`src/rtl/sdpb_line_reader.sv`:
```
// sdpb_line_reader: read-side controller for a simple-dual-port line RAM.
//
// A start pulse reads i_length consecutive words from i_base_addr, wrapping modulo
// 2^ADDR_W. The words leave as a valid/ready stream with a last-word marker and a
// one-cycle done pulse. A small credit-controlled FIFO absorbs the RAM read latency,
// so downstream backpressure never loses a word.
//
// Ports:
//   i_clk, i_reset        clock (also the RAM clkb) and synchronous active-high reset
//   i_start               one-cycle line request, honoured only in IDLE
//   i_base_addr           first word address, sampled on an accepted start
//   i_length              word count (0 = empty line, clamped to 2^ADDR_W)
//   o_busy, o_done        busy outside IDLE; done is a one-cycle completion pulse
//   o_ram_ceb, o_ram_oce  RAM port-B clock enable and output-register enable
//   o_ram_adb, i_ram_dout RAM port-B address and read data
//   o_m_valid, i_m_ready  output stream handshake
//   o_m_data, o_m_last    stream word and final-word marker

module sdpb_line_reader #(
  parameter int unsigned ADDR_W     = 10,
  parameter int unsigned DATA_W     = 16,
  parameter int unsigned RD_LAT     = 1,
  parameter int unsigned FIFO_DEPTH = 4
) (
  input  logic              i_clk,
  input  logic              i_reset,
  input  logic              i_start,
  input  logic [ADDR_W-1:0] i_base_addr,
  input  logic [ADDR_W:0]   i_length,
  output logic              o_busy,
  output logic              o_done,
  output logic              o_ram_ceb,
  output logic              o_ram_oce,
  output logic [ADDR_W-1:0] o_ram_adb,
  input  logic [DATA_W-1:0] i_ram_dout,
  output logic              o_m_valid,
  input  logic              i_m_ready,
  output logic [DATA_W-1:0] o_m_data,
  output logic              o_m_last
);

  localparam logic [1:0] S_IDLE  = 2'd0;
  localparam logic [1:0] S_RUN   = 2'd1;
  localparam logic [1:0] S_DRAIN = 2'd2;
  localparam logic [1:0] S_DONE  = 2'd3;

  localparam int unsigned PTR_W = $clog2(FIFO_DEPTH);
  // Wide enough to hold fifo occupancy plus in-flight reads without overflow.
  localparam int unsigned CNT_W = PTR_W + 2;

  localparam logic [ADDR_W:0] MAX_LEN   = {1'b1, {ADDR_W{1'b0}}};
  localparam logic [CNT_W-1:0] DEPTH_C  = CNT_W'(FIFO_DEPTH);

  logic [1:0]          r_state, w_state_d;
  logic [ADDR_W-1:0]   r_base;
  logic [ADDR_W:0]     r_len;
  logic [ADDR_W:0]     r_issued;
  logic [RD_LAT-1:0]   r_pipe_v;
  logic [RD_LAT-1:0]   r_pipe_last;
  logic [DATA_W:0]     r_mem [FIFO_DEPTH];
  logic [PTR_W-1:0]    r_wr_ptr;
  logic [PTR_W-1:0]    r_rd_ptr;
  logic [CNT_W-1:0]    r_count;

  logic                w_start_ok;
  logic [ADDR_W:0]     w_len_clamp;
  logic [ADDR_W:0]     w_issued_inc;
  logic [CNT_W-1:0]    w_inflight;
  logic [CNT_W-1:0]    w_occ;
  logic                w_issue;
  logic                w_issue_last;
  logic                w_push;
  logic                w_push_last;
  logic                w_valid;
  logic                w_pop;
  logic [DATA_W:0]     w_head;

  assign w_start_ok   = (r_state == S_IDLE) && i_start;
  assign w_len_clamp  = (i_length > MAX_LEN) ? MAX_LEN : i_length;
  assign w_issued_inc = r_issued + (ADDR_W + 1)'(1);

  always_comb begin
    w_inflight = '0;
    for (int i = 0; i < RD_LAT; i++) begin
      w_inflight = w_inflight + CNT_W'(r_pipe_v[i]);
    end
  end

  // Credit: every in-flight read already owns a FIFO slot.
  assign w_occ        = r_count + w_inflight;
  assign w_issue      = (r_state == S_RUN) && (r_issued < r_len) && (w_occ < DEPTH_C);
  assign w_issue_last = w_issue && (w_issued_inc == r_len);

  assign w_push      = r_pipe_v[RD_LAT-1];
  assign w_push_last = r_pipe_last[RD_LAT-1];
  assign w_valid     = (r_count != '0);
  assign w_pop       = w_valid && i_m_ready;

  always_comb begin
    w_state_d = r_state;
    case (r_state)
      S_IDLE: begin
        if (i_start) begin
          w_state_d = (w_len_clamp == '0) ? S_DONE : S_RUN;
        end
      end
      S_RUN: begin
        if (w_issue_last) begin
          w_state_d = S_DRAIN;
        end
      end
      S_DRAIN: begin
        if ((w_inflight == '0) && (r_count == '0)) begin
          w_state_d = S_DONE;
        end
      end
      S_DONE:  w_state_d = S_IDLE;
      default: w_state_d = S_IDLE;
    endcase
  end

  always_ff @(posedge i_clk) begin
    if (i_reset) begin
      r_state     <= S_IDLE;
      r_base      <= '0;
      r_len       <= '0;
      r_issued    <= '0;
      r_pipe_v    <= '0;
      r_pipe_last <= '0;
      r_wr_ptr    <= '0;
      r_rd_ptr    <= '0;
      r_count     <= '0;
    end else begin
      r_state <= w_state_d;
      if (w_start_ok) begin
        r_base   <= i_base_addr;
        r_len    <= w_len_clamp;
        r_issued <= '0;
      end else if (w_issue) begin
        r_issued <= w_issued_inc;
      end

      // Return-path tracker: one stage per cycle of RAM latency.
      r_pipe_v[0]    <= w_issue;
      r_pipe_last[0] <= w_issue_last;
      for (int i = 1; i < RD_LAT; i++) begin
        r_pipe_v[i]    <= r_pipe_v[i-1];
        r_pipe_last[i] <= r_pipe_last[i-1];
      end

      if (w_push) begin
        r_wr_ptr <= r_wr_ptr + PTR_W'(1);
      end
      if (w_pop) begin
        r_rd_ptr <= r_rd_ptr + PTR_W'(1);
      end
      case ({w_push, w_pop})
        2'b10:   r_count <= r_count + CNT_W'(1);
        2'b01:   r_count <= r_count - CNT_W'(1);
        default: r_count <= r_count;
      endcase
    end
  end

  always_ff @(posedge i_clk) begin
    if (w_push && !i_reset) begin
      r_mem[r_wr_ptr] <= {w_push_last, i_ram_dout};
    end
  end

  assign w_head = r_mem[r_rd_ptr];

  assign o_busy    = (r_state != S_IDLE);
  assign o_done    = (r_state == S_DONE);
  assign o_ram_ceb = w_issue;
  assign o_ram_oce = (RD_LAT == 2) ? 1'b1 : 1'b0;
  assign o_ram_adb = r_base + r_issued[ADDR_W-1:0];
  assign o_m_valid = w_valid;
  // Head is gated so an empty FIFO presents zeros rather than stale storage.
  assign o_m_data  = w_valid ? w_head[DATA_W-1:0] : '0;
  assign o_m_last  = w_valid && w_head[DATA_W];

endmodule

```
`config.mk`:
```
export PLATFORM = ihp-sg13g2
export DESIGN_NAME = sdpb_line_reader
export DESIGN_NICKNAME = d
export VERILOG_FILES = /design/src/rtl/sdpb_line_reader.sv
export SDC_FILE = /design/constraint.sdc
export NUM_CORES = 1
export LEC_CHECK = 0
export ABC_AREA = 1
export ABC_CLOCK_PERIOD_IN_PS = 1830
export BUFFER_PORTS_ARGS = -buffer_cell sg13g2_buf_2
export CAP_MARGIN = 30
export CORE_MARGIN = 20
export CORE_UTILIZATION = 55
export DETAILED_ROUTE_END_ITERATION = 7
export PLACE_DENSITY = 0.78
export SLEW_MARGIN = 5
export SYNTH_ARGS = -nofsm -noshare
export SYNTH_HDL_FRONTEND = slang
export SYNTH_SLANG_ARGS = --single-unit
```
`constraint.sdc`:
```
create_clock -name i_clk -period 1.83 [get_ports i_clk]
set_input_delay 0.183 -clock i_clk [delete_from_list [all_inputs] [get_ports i_clk]]
set_output_delay 0.183 -clock i_clk [all_outputs]
set_load 0.01 [all_outputs]
```
# --- Word-level counts from Yosys, hierarchy flattened ---
# Memories as Yosys holds them, arrays and structs flattened. A register that Yosys moved wholly into a read port is not among the register bits.
# Cells that the tools add are included.
totals:
  reg_bits: 44
  ramBits: 68
  in_bits: 41
  output_inout_bits: 32
  elab_cells: 59
  mem_count: 1
op_classes:
  addsub: 7
  order_cmp: 3
  n_eq_ne: 9
  n_mux: 12
  reduce_logical: 18
mem_list:
  columns: ["memory", "depth", "width", "read_ports", "rd_ports_with_merged_regs", "wr", "line", "text"]
  rows:
  - ["r_mem", 4, 17, 1, 1, 1, "60", "logic [DATA_W:0] r_mem [FIFO_DEPTH];"]
op_table:
  columns: ["cell", "count"]
  rows:
  - ["$mux W16", 1]
  - ["$mux W2", 6]
  - ["$add A11 B1 Y11 const B", 1]
  - ["$eq A11 B11 Y1", 1]
  - ["$gt A11 B11 Y1 const B", 1]
  - ["$logic_not A11 Y1", 1]
  - ["$lt A11 B11 Y1", 1]
  - ["$mux W11", 1]
  - ["$add A10 B10 Y10", 1]
  - ["$logic_and A1 B1 Y1", 8]
  - ["$logic_not A4 Y1", 2]
  - ["$pmux W2 S4", 1]
  - ["$pmux W4 S2", 1]
  - ["$eq A2 B2 Y1 const B", 3]
  - ["$ne A2 B2 Y1 const B", 3]
  - ["$add A2 B1 Y2 const B", 2]
  - ["$add A4 B1 Y4", 1]
  - ["$add A4 B1 Y4 const B", 1]
  - ["$eq A2 B1 Y1 const B", 2]
  - ["$lt A4 B3 Y1 const B", 1]
  - ["$reduce_bool A2 Y1", 2]
  - ["$reduce_bool A4 Y1", 1]
  - ["$sub A4 B1 Y4 const B", 1]
  - ["$reduce_and A3 Y1", 1]
  - ["other kinds (4)", 5]

# --- Logic depth before layout (Yosys ltp) ---
# Gate-level depths: netlist of the first run.
logic_depth:
  ltp_word: 6
  depth_mapped: 16
  ltp_nobuf: 15

# --- Worst setup path after synthesis of the first run ---
# No wires, ideal clock.
synth_timing:
  path_type: "flip-flop to flip-flop"
  start: "reg r_issued[0]"
  end: "reg r_state[1]"
  setup_time_ns: 0.122
  arrival_ns: 1.370
  required_time_ns: 1.708
  setup_slack_ns: 0.338
  path_stages_with_launch: 16
  path_buffers: 1
  period_less_slack_ns: 1.492
  cell_sequence: "dfrbpq_1 > buf_8 > nand2_2 > nor2_2 > nand2_2 > nor2_2 > nand3_1 > nor2_2 > nand3_1 > xnor2_1 > nand2_2 > nor2_2 > nand2_2 > nand2_2 > nand2_2 > a21oi_2"
synth_via:
  elab_chain_cells: 6
  elab_cells_between_ends: 8
  classes_between: "1 x add/sub; 1 x order compare; 2 x eq/ne; 4 x reduce/logical"
synth_lines:
  columns: ["item", "line", "text"]
  rows:
  - ["from (decl)", "57", "logic [ADDR_W:0] r_issued;"]
  - ["from (signal assigned)", "140", "r_issued <= w_issued_inc;"]
  - ["parallel branches: the longest is 3 deep, another holds $add A11 B1 Y11", null, null]
  - ["$logic_and A1 B1 Y1 *", "92", "assign w_issue_last = w_issue && (w_issued_inc == r_len);"]
  - ["$ne A2 B2 Y1 (no line) *", null, null]
  - ["$reduce_and A3 Y1 (no line) *", null, null]
  - ["to (signal assigned)", "134", "r_state <= w_state_d;"]
  - ["to (decl)", "54", "logic [1:0] r_state, w_state_d;"]
# Every way passes the cells marked *.
# A chain may end at the register's enable or synchronous reset.

# --- Final worst setup path of the first run ---
layout_timing:
  start: "reg r_issued[1]"
  end: "reg r_state[1]"
# Same word-level chain as after synthesis.

==> results of run 1 <==
[worst reg2reg max path: stages (launching register included)]
cell,delay [ns]
dfrbpq_2,0.20
buf_1,0.14
nand2_2,0.10
nor2_2,0.12
nand2_2,0.07
nor2_2,0.10
nand3_1,0.09
buf_4,0.11
nor2_2,0.13
nand2_2,0.09
xnor2_1,0.11
nand3b_1,0.16
nor2_2,0.09
nand2_2,0.06
nand2_2,0.04
nand2_2,0.05
a21oi_2,0.06
[through the flow]
stage                     area [um2]  setup TNS (ns)  power, mW  util, %  hold slack, ns
after floorplan                11700               0       5.27        -           0.266
after global placement         12400               0       5.89     64.9           0.275
after detailed placement       12400               0       5.96     64.9           0.279
after CTS                      14300        -0.00330       9.67     74.8         0.00266
after global routing           14400          -0.501       10.1     75.2         0.00410
final                          14400         -0.0265       9.68     75.2          0.0133
[cell usage after synthesis, types with 5 or more instances]
cell,instances
nor3_1,15
nor2b_1,8
buf_1,37
nor4_1,5
nand2_2,7
dfrbpq_1,114
nand2b_1,38
inv_1,96
a21oi_1,60
nand2_1,138
o21ai_1,119
xnor2_1,21
nand3_1,36
nor2_1,33
xor2_1,6
[area by class of cell]
| class | instances | area, um2 | share of cell area [%] |
|---|---|---|---|
| flip-flops and latches | 114 | 5590 | 38.9 |
| clock inverters | 14 | 76.2 | 0.530 |
| inverters | 96 | 533 | 3.71 |
| repair buffers | 147 | 1360 | 9.47 |
| tie cells | 115 | 835 | 5.80 |
| clock buffers | 49 | 1500 | 10.5 |
| multi-input cells | 503 | 4480 | 31.2 |
[cell families (layout without fill, tap and decap cells)]
logic type / Yosys count / count (layout) / share of synthesized area, %
AND/OR/NAND/NOR: 291 / 291 / 21.8
AO/OA/AOI/OAI: 185 / 185 / 15.5
buffers and inverters: 137 / 306 / 7.84
flip-flops: 114 / 114 / 51.1
XOR/XNOR: 27 / 27 / 3.59
other: 2 / 115 / 0.133
[placed cells by master, fill, tap and decap left out, types with 34 or more instances in the layout]
master and instances:
buf_8 34, buf_1 54, nand2b_1 38, inv_1 106, nand3_1 36, tiehi 114
buf_2 76, nand2_1 134, o21ai_1 119, dfrbpq_1 109, a21oi_1 59
[sequential cells by signal, indices dropped and copies added (netlist names), named ones only]
| signal | count |
|---|---|
| r_issued | 11 |
| r_len | 11 |
| r_wr_ptr | 2 |
| r_base | 10 |
| r_state | 2 |
| r_pipe_last | 1 |
| r_pipe_v | 1 |
| r_mem | 68 |
| r_rd_ptr | 2 |
| r_count | 4 |
[how the worst max path moves through the flow]
stage / startpoint / endpoint / slack (ns) / cells past startpoint
3_3_place_gp: r_issued[0]$_SDFFE_PP0P_ / r_state[1]$_SDFFE_PP0P_ / 0.19 / 14
3_5_place_dp: r_issued[0]$_SDFFE_PP0P_ / r_state[1]$_SDFFE_PP0P_ / 0.11 / 14
6_report: r_issued[1]$_SDFFE_PP0P_ / r_state[1]$_SDFFE_PP0P_ / -0.02 / 16
5_1_grt: r_issued[1]$_SDFFE_PP0P_ / o_ram_adb[9] / -0.15 / 14
2_1_floorplan: r_issued[0]$_SDFFE_PP0P_ / r_state[1]$_SDFFE_PP0P_ / 0.34 / 15
4_1_cts: r_base[1]$_SDFFE_PP0P_ / o_ram_adb[9] / -0.003 / 14
[what timing repair did]
item                       4_1_cts  5_1_grt
setup endpoints to repair        3        8
hold endpoints to repair        14        0
resized for setup               12        7
pin swaps                        4        5
hold buffers                    14        0
setup buffers                    8        5
[metal layers]
layer   up-vias  share of wire (%)
Metal5        -                  0
Metal4        0                4.9
Metal3      220                 38
Metal2     2572                 57
Metal1     2961                  -
[power by group through the flow]
stage	Combinational, mW	Clock (mW)	Sequential (mW)
detailed placement	1.86	0	4.10
finish	1.97	3.63	4.08
global placement	1.81	0	4.08
global route	2.19	3.79	4.11
floorplan	1.25	0	4.02
CTS	1.94	3.65	4.08
==> reports/metrics.csv, run 1 <==
metric;value;unit
status;complete, but fails checks;
violations;max-fanout violations, negative setup slack;
ys_warn_count;1;
worstHoldPathCells;3;
switching_share;24.7;%
grt_use_total;9.19;%
intPower;7.29;mW
route.antenna.remaining_nets;0;
p_comb_share;20.3;%
synth-seq-cells;114;
synthTopCellsByArea;dfrbpq_1, o21ai_1, nand2_1;
clkTransAtPathRegs;0.02;ns
cts_buffers;49;
startpoint_type;flip-flop;
rr_worst_depth;16;
wl_per_cell;21.7;um
required;2.07;ns
crit_chain;buf_1 > nand2_2 > nor2_2 > nand2_2 > nor2_2 > nand3_1 > buf_4 > nor2_2 > nand2_2 > xnor2_1 > nand3b_1 > nor2_2 > nand2_2 > nand2_2 > nand2_2 > a21oi_2;
syn_area_per_cell;14.4;um2
whs_endpoint;r_len[6]$_SDFFE_PP0P_;
reg2reg_slack;-0.02;ns
critPathKind;reg -> reg;
cts_tree;done;
fin_cells;1038;
overflow;0;
postSynthCellCount;756;
nets;1067;
hpwl;15900;um
worst_slew_pin_slew;0.548;ns
clk_latency;0.36;ns
hp-class;in -> reg;
power.density;673;mW/mm2
yosysTopAreaCellShare;51.1;%
hold_viol_final;0;
clk_path_buf_depth;3;
crit_path_frequent_cell;nand2_2;
first_iter_violations;341;
period_minus_slack;1.85;ns
grt_pass1_wl;35400;um
hold_path.startpoint;i_length[6];
drv_fanout;1;
power_frac_clock;37.5;%
grtUsagemetal3;12.7;%
root_buffer;buf_8;
dp_cells;948;
use_metal2;25.4;%
clock.fmax;540;MHz
slew_violations;0;
cp_top_family;simple AND/OR/NAND/NOR gates;
period_share;101;%
peakVddDrop;17500;uV
die_x;181;um
max_stage_delay;0.20;ns
seqPwrFrac;42.2;%
vias;5753;
viasPerCell;5.54;
drt-pass1-iter-count;4;
metal3_length;8580;um
layout-drive-gt1-share;14.9;%
synthFlopType;dfrbpq_1;
antenna_cells;0;
critPathBufInv;2;
rows;36;
p_leak;400;nW
finalWirelength;22500;um
antenna_found_initial;0;
timing.rr.end;r_state[1]$_SDFFE_PP0P_;
port_buffers;71;
rsz0062_at_grt;true;
finalSetupViolations;2;
end_kind;flip-flop;
ys_seq_area_share;51.1;%
timing.final.ws_setup;-0.0219;ns
htreeDepth;5;
r2r-start;r_issued[1]$_SDFFE_PP0P_;
clock-sinks;114;
cp_slowest_cell;dfrbpq_2;
fill_cells;837;
synth_top_area_cell;dfrbpq_1;
areaGrowthSynthToFinish;31.8;%
n_tap_cell;0;
gp_congestion;0.532;
top_usage_layer;Metal2;
grt_max_degree;17;
power_switching;2.39;mW
synth_cell_types;26;
fin_skew;0.00647;ns
slew_headroom;78.1;%
core-area;0.0191;mm2
drc_errors;0;
dp_slack;0.107;ns
metal4_length;1090;um
arrival;2.09;ns
gr-usage-metal4;0.150;%
ios;73;
syn_area;0.0109;mm2
grt_pass1_vias;5650;
die_h;181;um
dieArea;0.0327;mm2
initial_utilization;57.1;%
maxCapViolCount;0;
cp_max_fo;6;
wl_metal2;12800;um
Power figures use the tool's default switching activity.
==> inputs of run 2 (changes only) <==
- CORE_UTILIZATION: 55 -> 45
- PLACE_DENSITY: 0.78 -> 0.65
==> reports/metrics.csv, run 2 (same netlist as run 1, synthesis figures left out) <==
metric;value;unit
status;complete, but fails checks;
violations;max-fanout violations;
slew_violations;0;
cp_max_fo;6;
clk_latency;0.37;ns
seqPwrFrac;42.3;%
metal4_length;393;um
route.antenna.remaining_nets;0;
dp_cells;950;
overflow;0;
grt_max_degree;17;
die_x;196;um
intPower;7.31;mW
wl_metal2;11700;um
fill_cells;1286;
power_switching;2.30;mW
initial_utilization;46.4;%
p_comb_share;20.2;%
power_frac_clock;37.5;%
peakVddDrop;11100;uV
period_share;97.2;%
timing.rr.end;r_state[1]$_SDFFE_PP0P_;
whs_endpoint;r_len[1]$_SDFFE_PP0P_;
fin_skew;0.00818;ns
reg2reg_slack;0.12;ns
clock-sinks;114;
grt_pass1_wl;33400;um
root_buffer;buf_8;
placed_area;0.0124;mm2
metal3_length;8750;um
layout-drive-gt1-share;15.0;%
r2r-start;r_issued[1]$_SDFFE_PP0P_;
first_iter_violations;279;
drc_errors;0;
clkTransAtPathRegs;0.02;ns
finalWirelength;20800;um
antenna_found_initial;0;
period_minus_slack;1.78;ns
worstHoldPathCells;3;
seqCellArea;0.00559;mm2
most-common-layout-cells;nand2_1, o21ai_1, tiehi;
clk_path_buf_depth;3;
end_kind;output port;
rsz0062_at_grt;true;
hp-class;in -> reg;
largest_reg_flops;68;
areaGrowthSynthToFinish;33.7;%
reg_top3;r_mem x68, r_issued x11, r_len x11;
grt_use_total;7.36;%
viasPerCell;5.05;
wl_per_cell;19.6;um
grt_pass1_vias;5527;
top_register;r_mem;
arrival;1.60;ns
rows;40;
hold_viol_final;0;
cts_buffers;49;
fin_cells;1062;
die_h;196;um
core-area;0.0235;mm2
critPathLaunch;r_issued[1]$_SDFFE_PP0P_;
antenna_cells;0;
nets;1091;
finalSetupViolations;0;
dieArea;0.0383;mm2
dp_slack;0.125;ns
htreeDepth;5;
switching_share;23.9;%
maxCapViolCount;0;
final_area;0.0146;mm2
power.density;658;mW/mm2
timing.final.ws_setup;0.0507;ns
cts_tree;done;
whs;0.0349;ns
multi_input_area;0.00450;mm2
critPathKind;reg -> out;
drv_fanout;1;
drt-pass1-iter-count;4;
ios;73;
startpoint_type;flip-flop;
clock.fmax;562;MHz
n_tap_cell;0;
gp_congestion;0.507;
required;1.65;ns
final_common_cell;nand2_1;
hold_path.startpoint;i_length[1];
slew_headroom;85.0;%
worst_slew_pin_slew;0.376;ns
rr_worst_depth;17;
port_buffers;71;
hpwl;15100;um
p_leak;640;nW
vias;5359;
==> run 2: worst max path at each step <==
| stage | end | slack, ns | depth (start not counted) |
|---|---|---|---|
| after global placement | r_state[1]$_SDFFE_PP0P_ | 0.17 | 14 |
| after floorplan | r_state[1]$_SDFFE_PP0P_ | 0.34 | 15 |
| after global routing | o_ram_adb[9] | -0.19 | 14 |
| after detailed placement | r_state[1]$_SDFFE_PP0P_ | 0.12 | 14 |
| final | o_ram_adb[9] | 0.05 | 14 |
| after CTS | o_ram_adb[9] | 0.009 | 14 |
==> run 2: timing repair <==
item / 4_1_cts / 5_1_grt
hold buffers: 18 / 0
setup buffers: 6 / 25
pin swaps: 1 / 7
hold endpoints to repair: 18 / 0
endpoints found under the setup margin: 9 / 15
resized for setup: 6 / 14
==> run 2: cell type report <==
| cell class | count | share of cell area [%] |
|---|---|---|
| sequential | 114 | 38.3 |
| multi-input combinational | 503 | 30.8 |
| timing repair buffer | 171 | 10.7 |
| clock buffer | 49 | 10.3 |
| tie | 115 | 5.71 |
| inverter | 96 | 3.62 |
| clock inverter | 14 | 0.522 |
==> run 2: power groups by stage <==
stage | combinational [mW] | sequential [mW] | clock (mW)
after floorplan | 1.25 | 4.02 | 0
after global routing | 2.19 | 4.10 | 3.80
after global placement | 1.85 | 4.08 | 0
after CTS | 1.92 | 4.06 | 3.65
final | 1.94 | 4.06 | 3.60
after detailed placement | 1.86 | 4.09 | 0
==> run 2: worst max-delay path: stages (launching register included) <==
cell and delay, ns:
dfrbpq_2 0.20, inv_2 0.03, nand2_2 0.05, a21oi_2 0.10
nand2_2 0.07, nand3_1 0.06, nand3_1 0.12, nand3_1 0.08
nand3_1 0.10, nand3_1 0.09, nand3_1 0.11, nand2_1 0.05
nand2_1 0.05, nand2_1 0.04, buf_2 0.08
==> run 2: per-stage QoR <==
stage	util, %	TNS, ns	power (mW)
2_1_floorplan	-	0	5.27
3_3_place_gp	52.9	0	5.93
3_5_place_dp	52.9	0	5.94
4_1_cts	61.1	0	9.63
5_1_grt	62.1	-0.480	10.1
6_report	62.1	0	9.61
==> run 2: routing by layer <==
| layer | global-route usage (%) | up-vias | share of wire (%) |
|---|---|---|---|
| Metal3 | 11.3 | 54 | 42 |
| Metal1 | - | 3009 | - |
| Metal4 | 0 | 0 | 1.9 |
| Metal5 | 0 | - | 0 |
| Metal2 | 19.0 | 2296 | 56 |
==> inputs of run 3 (changes only) <==
- PLACE_DENSITY: 0.65 -> 0.68
==> reports/metrics.csv, run 3 (same netlist as run 1, synthesis figures left out) <==
metric;value;unit
post-route-util;61.8;%
fin_skew;0.00718;ns
initial_utilization;46.4;%
wl_per_cell;19.3;um
worstHoldPathCells;3;
critPathKind;reg -> out;
ios;73;
violations;max-fanout violations;
final_area;0.0145;mm2
slew_violations;0;
n_tap_cell;0;
period_share;98.4;%
first_iter_violations;220;
cts_tree;done;
arrival;1.62;ns
viasPerCell;5.10;
nets;1082;
critPathLaunch;r_base[1]$_SDFFE_PP0P_;
gp_congestion;0.512;
hpwl;14800;um
drv_fanout;1;
clock.fmax;555;MHz
grt_max_degree;17;
core-area;0.0235;mm2
most-common-layout-cells;nand2_1, o21ai_1, tiehi;
cts_buffers;49;
clkTransAtPathRegs;0.02;ns
metal4_length;473;um
period_minus_slack;1.80;ns
timing.rr.end;r_state[1]$_SDFFE_PP0P_;
worst-path-stages;14;
max_stage_delay;0.19;ns
drc_errors;0;
htreeDepth;5;
p_leak;655;nW
hold_viol_final;0;
overflow;0;
final.setup.tns;0;ns
drt-pass1-iter-count;4;
largest_reg_flops;68;
cp_slowest_cell;dfrbpq_2;
hold_path.startpoint;i_base_addr[6];
wl_metal2;11000;um
reg_top3;r_mem x68, r_issued x11, r_len x11;
antenna_cells;0;
cp_top_family;simple AND/OR/NAND/NOR gates;
top_register;r_mem;
grt_pass1_vias;5422;
peakVddDrop;9330;uV
worst_slew_pin_slew;0.450;ns
slew_headroom;82.0;%
route.antenna.remaining_nets;0;
clock-sinks;114;
die_h;196;um
root_buffer;buf_8;
areaGrowthSynthToFinish;33.2;%
routed.top_layer;Metal5;
finalSetupViolations;0;
vias;5370;
finalWirelength;20300;um
r2r-start;r_issued[1]$_SDFFE_PP0P_;
status;complete, but fails checks;
grt_pass1_wl;32200;um
dieArea;0.0383;mm2
metal3_length;8870;um
placed_area;0.0124;mm2
final_common_cell;nand2_1;
critPathBufInv;2;
required;1.65;ns
rr_worst_depth;15;
reg2reg_slack;0.10;ns
maxCapViolCount;0;
die_x;196;um
whs_endpoint;r_base[6]$_SDFFE_PP0P_;
hp-class;in -> reg;
antenna_found_initial;0;
port_buffers;71;
power.density;661;mW/mm2
startpoint_type;flip-flop;
clk_latency;0.37;ns
crit_chain;nand2_2 > inv_1 > a21oi_2 > nand2_2 > nand3_1 > nand3_1 > nand3_1 > nand3_1 > nand3_1 > nand3_1 > nand2_1 > nand2_2 > nand2_2 > buf_8;
end_kind;output port;
layout-drive-gt1-share;14.9;%
grt_use_total;7.09;%
crit_path_frequent_cell;nand3_1;
clk_path_buf_depth;3;
rsz0062_at_grt;true;
rows;40;
cp_max_fo;2;
run 3: cell types whose count changed in the layout (fill, tap and decap cells not counted):
| cell | change |
|---|---|
| nand2_2 | +2 |
| buf_8 | +1 |
| buf_1 | -8 |
| nor4_1 | +1 |
| buf_4 | -3 |
| nand2_1 | -2 |
| nor2_2 | -1 |
| inv_4 | +1 |
| dlygate4sd3_1 | +1 |
| nor4_2 | -1 |
| nor2_1 | +1 |
| inv_2 | -1 |
run 3: final cells by class:
cell class / instances / area (um2)
clock buffers: 49 / 1500
inverters: 96 / 532
flip-flops and latches: 114 / 5590
multi-input cells: 503 / 4490
clock inverters: 14 / 76.2
repair buffers: 162 / 1510
fillers: 1238 / 8980
tie cells: 115 / 835
run 3: how the worst max path moves through the flow:
stage / end / slack (ns)
3_5_place_dp: r_state[1]$_SDFFE_PP0P_ / 0.13
3_3_place_gp: r_state[1]$_SDFFE_PP0P_ / 0.19
5_1_grt: o_ram_adb[9] / -0.10
4_1_cts: o_ram_adb[9] / -0.006
2_1_floorplan: r_state[1]$_SDFFE_PP0P_ / 0.34
6_report: o_ram_adb[9] / 0.03
run 3: layer usage:
metal	vias to the layer above	GRT usage, %
Metal1	3005	-
Metal2	2266	17.5
Metal3	97	11.5
Metal4	2	0
Metal5	-	0
run 3: power breakdown:
part	switching, mW	internal (mW)
sequential	0.152	3.91
combinational	1.14	0.792
clock	1.01	2.61
run 3: tightest hold or removal path: stages:
cell     delay [ns]
buf_2          0.06
nand2_1        0.06
o21ai_1        0.04
run 3: stage by stage:
| stage | hold slack (ns) | total power, mW | worst slack, ns | std cells |
|---|---|---|---|---|
| 6_report | 0.0152 | 9.61 | 0.0284 | 1053 |
| 3_5_place_dp | 0.280 | 5.95 | 0.132 | 948 |
| 4_1_cts | 0.00225 | 9.63 | -0.00573 | 1031 |
| 3_3_place_gp | 0.274 | 5.93 | 0.186 | 948 |
| 5_1_grt | 0.00419 | 10.1 | -0.102 | 1053 |
| 2_1_floorplan | 0.266 | 5.27 | 0.338 | 869 |
run 3: repair_timing:
action / in CTS / in global routing
endpoints found under the hold margin: 17 / 2
pin swaps: 2 / 4
resized for setup: 6 / 15
endpoints found under the setup margin: 11 / 13
setup buffers: 3 / 20
hold buffers: 17 / 2
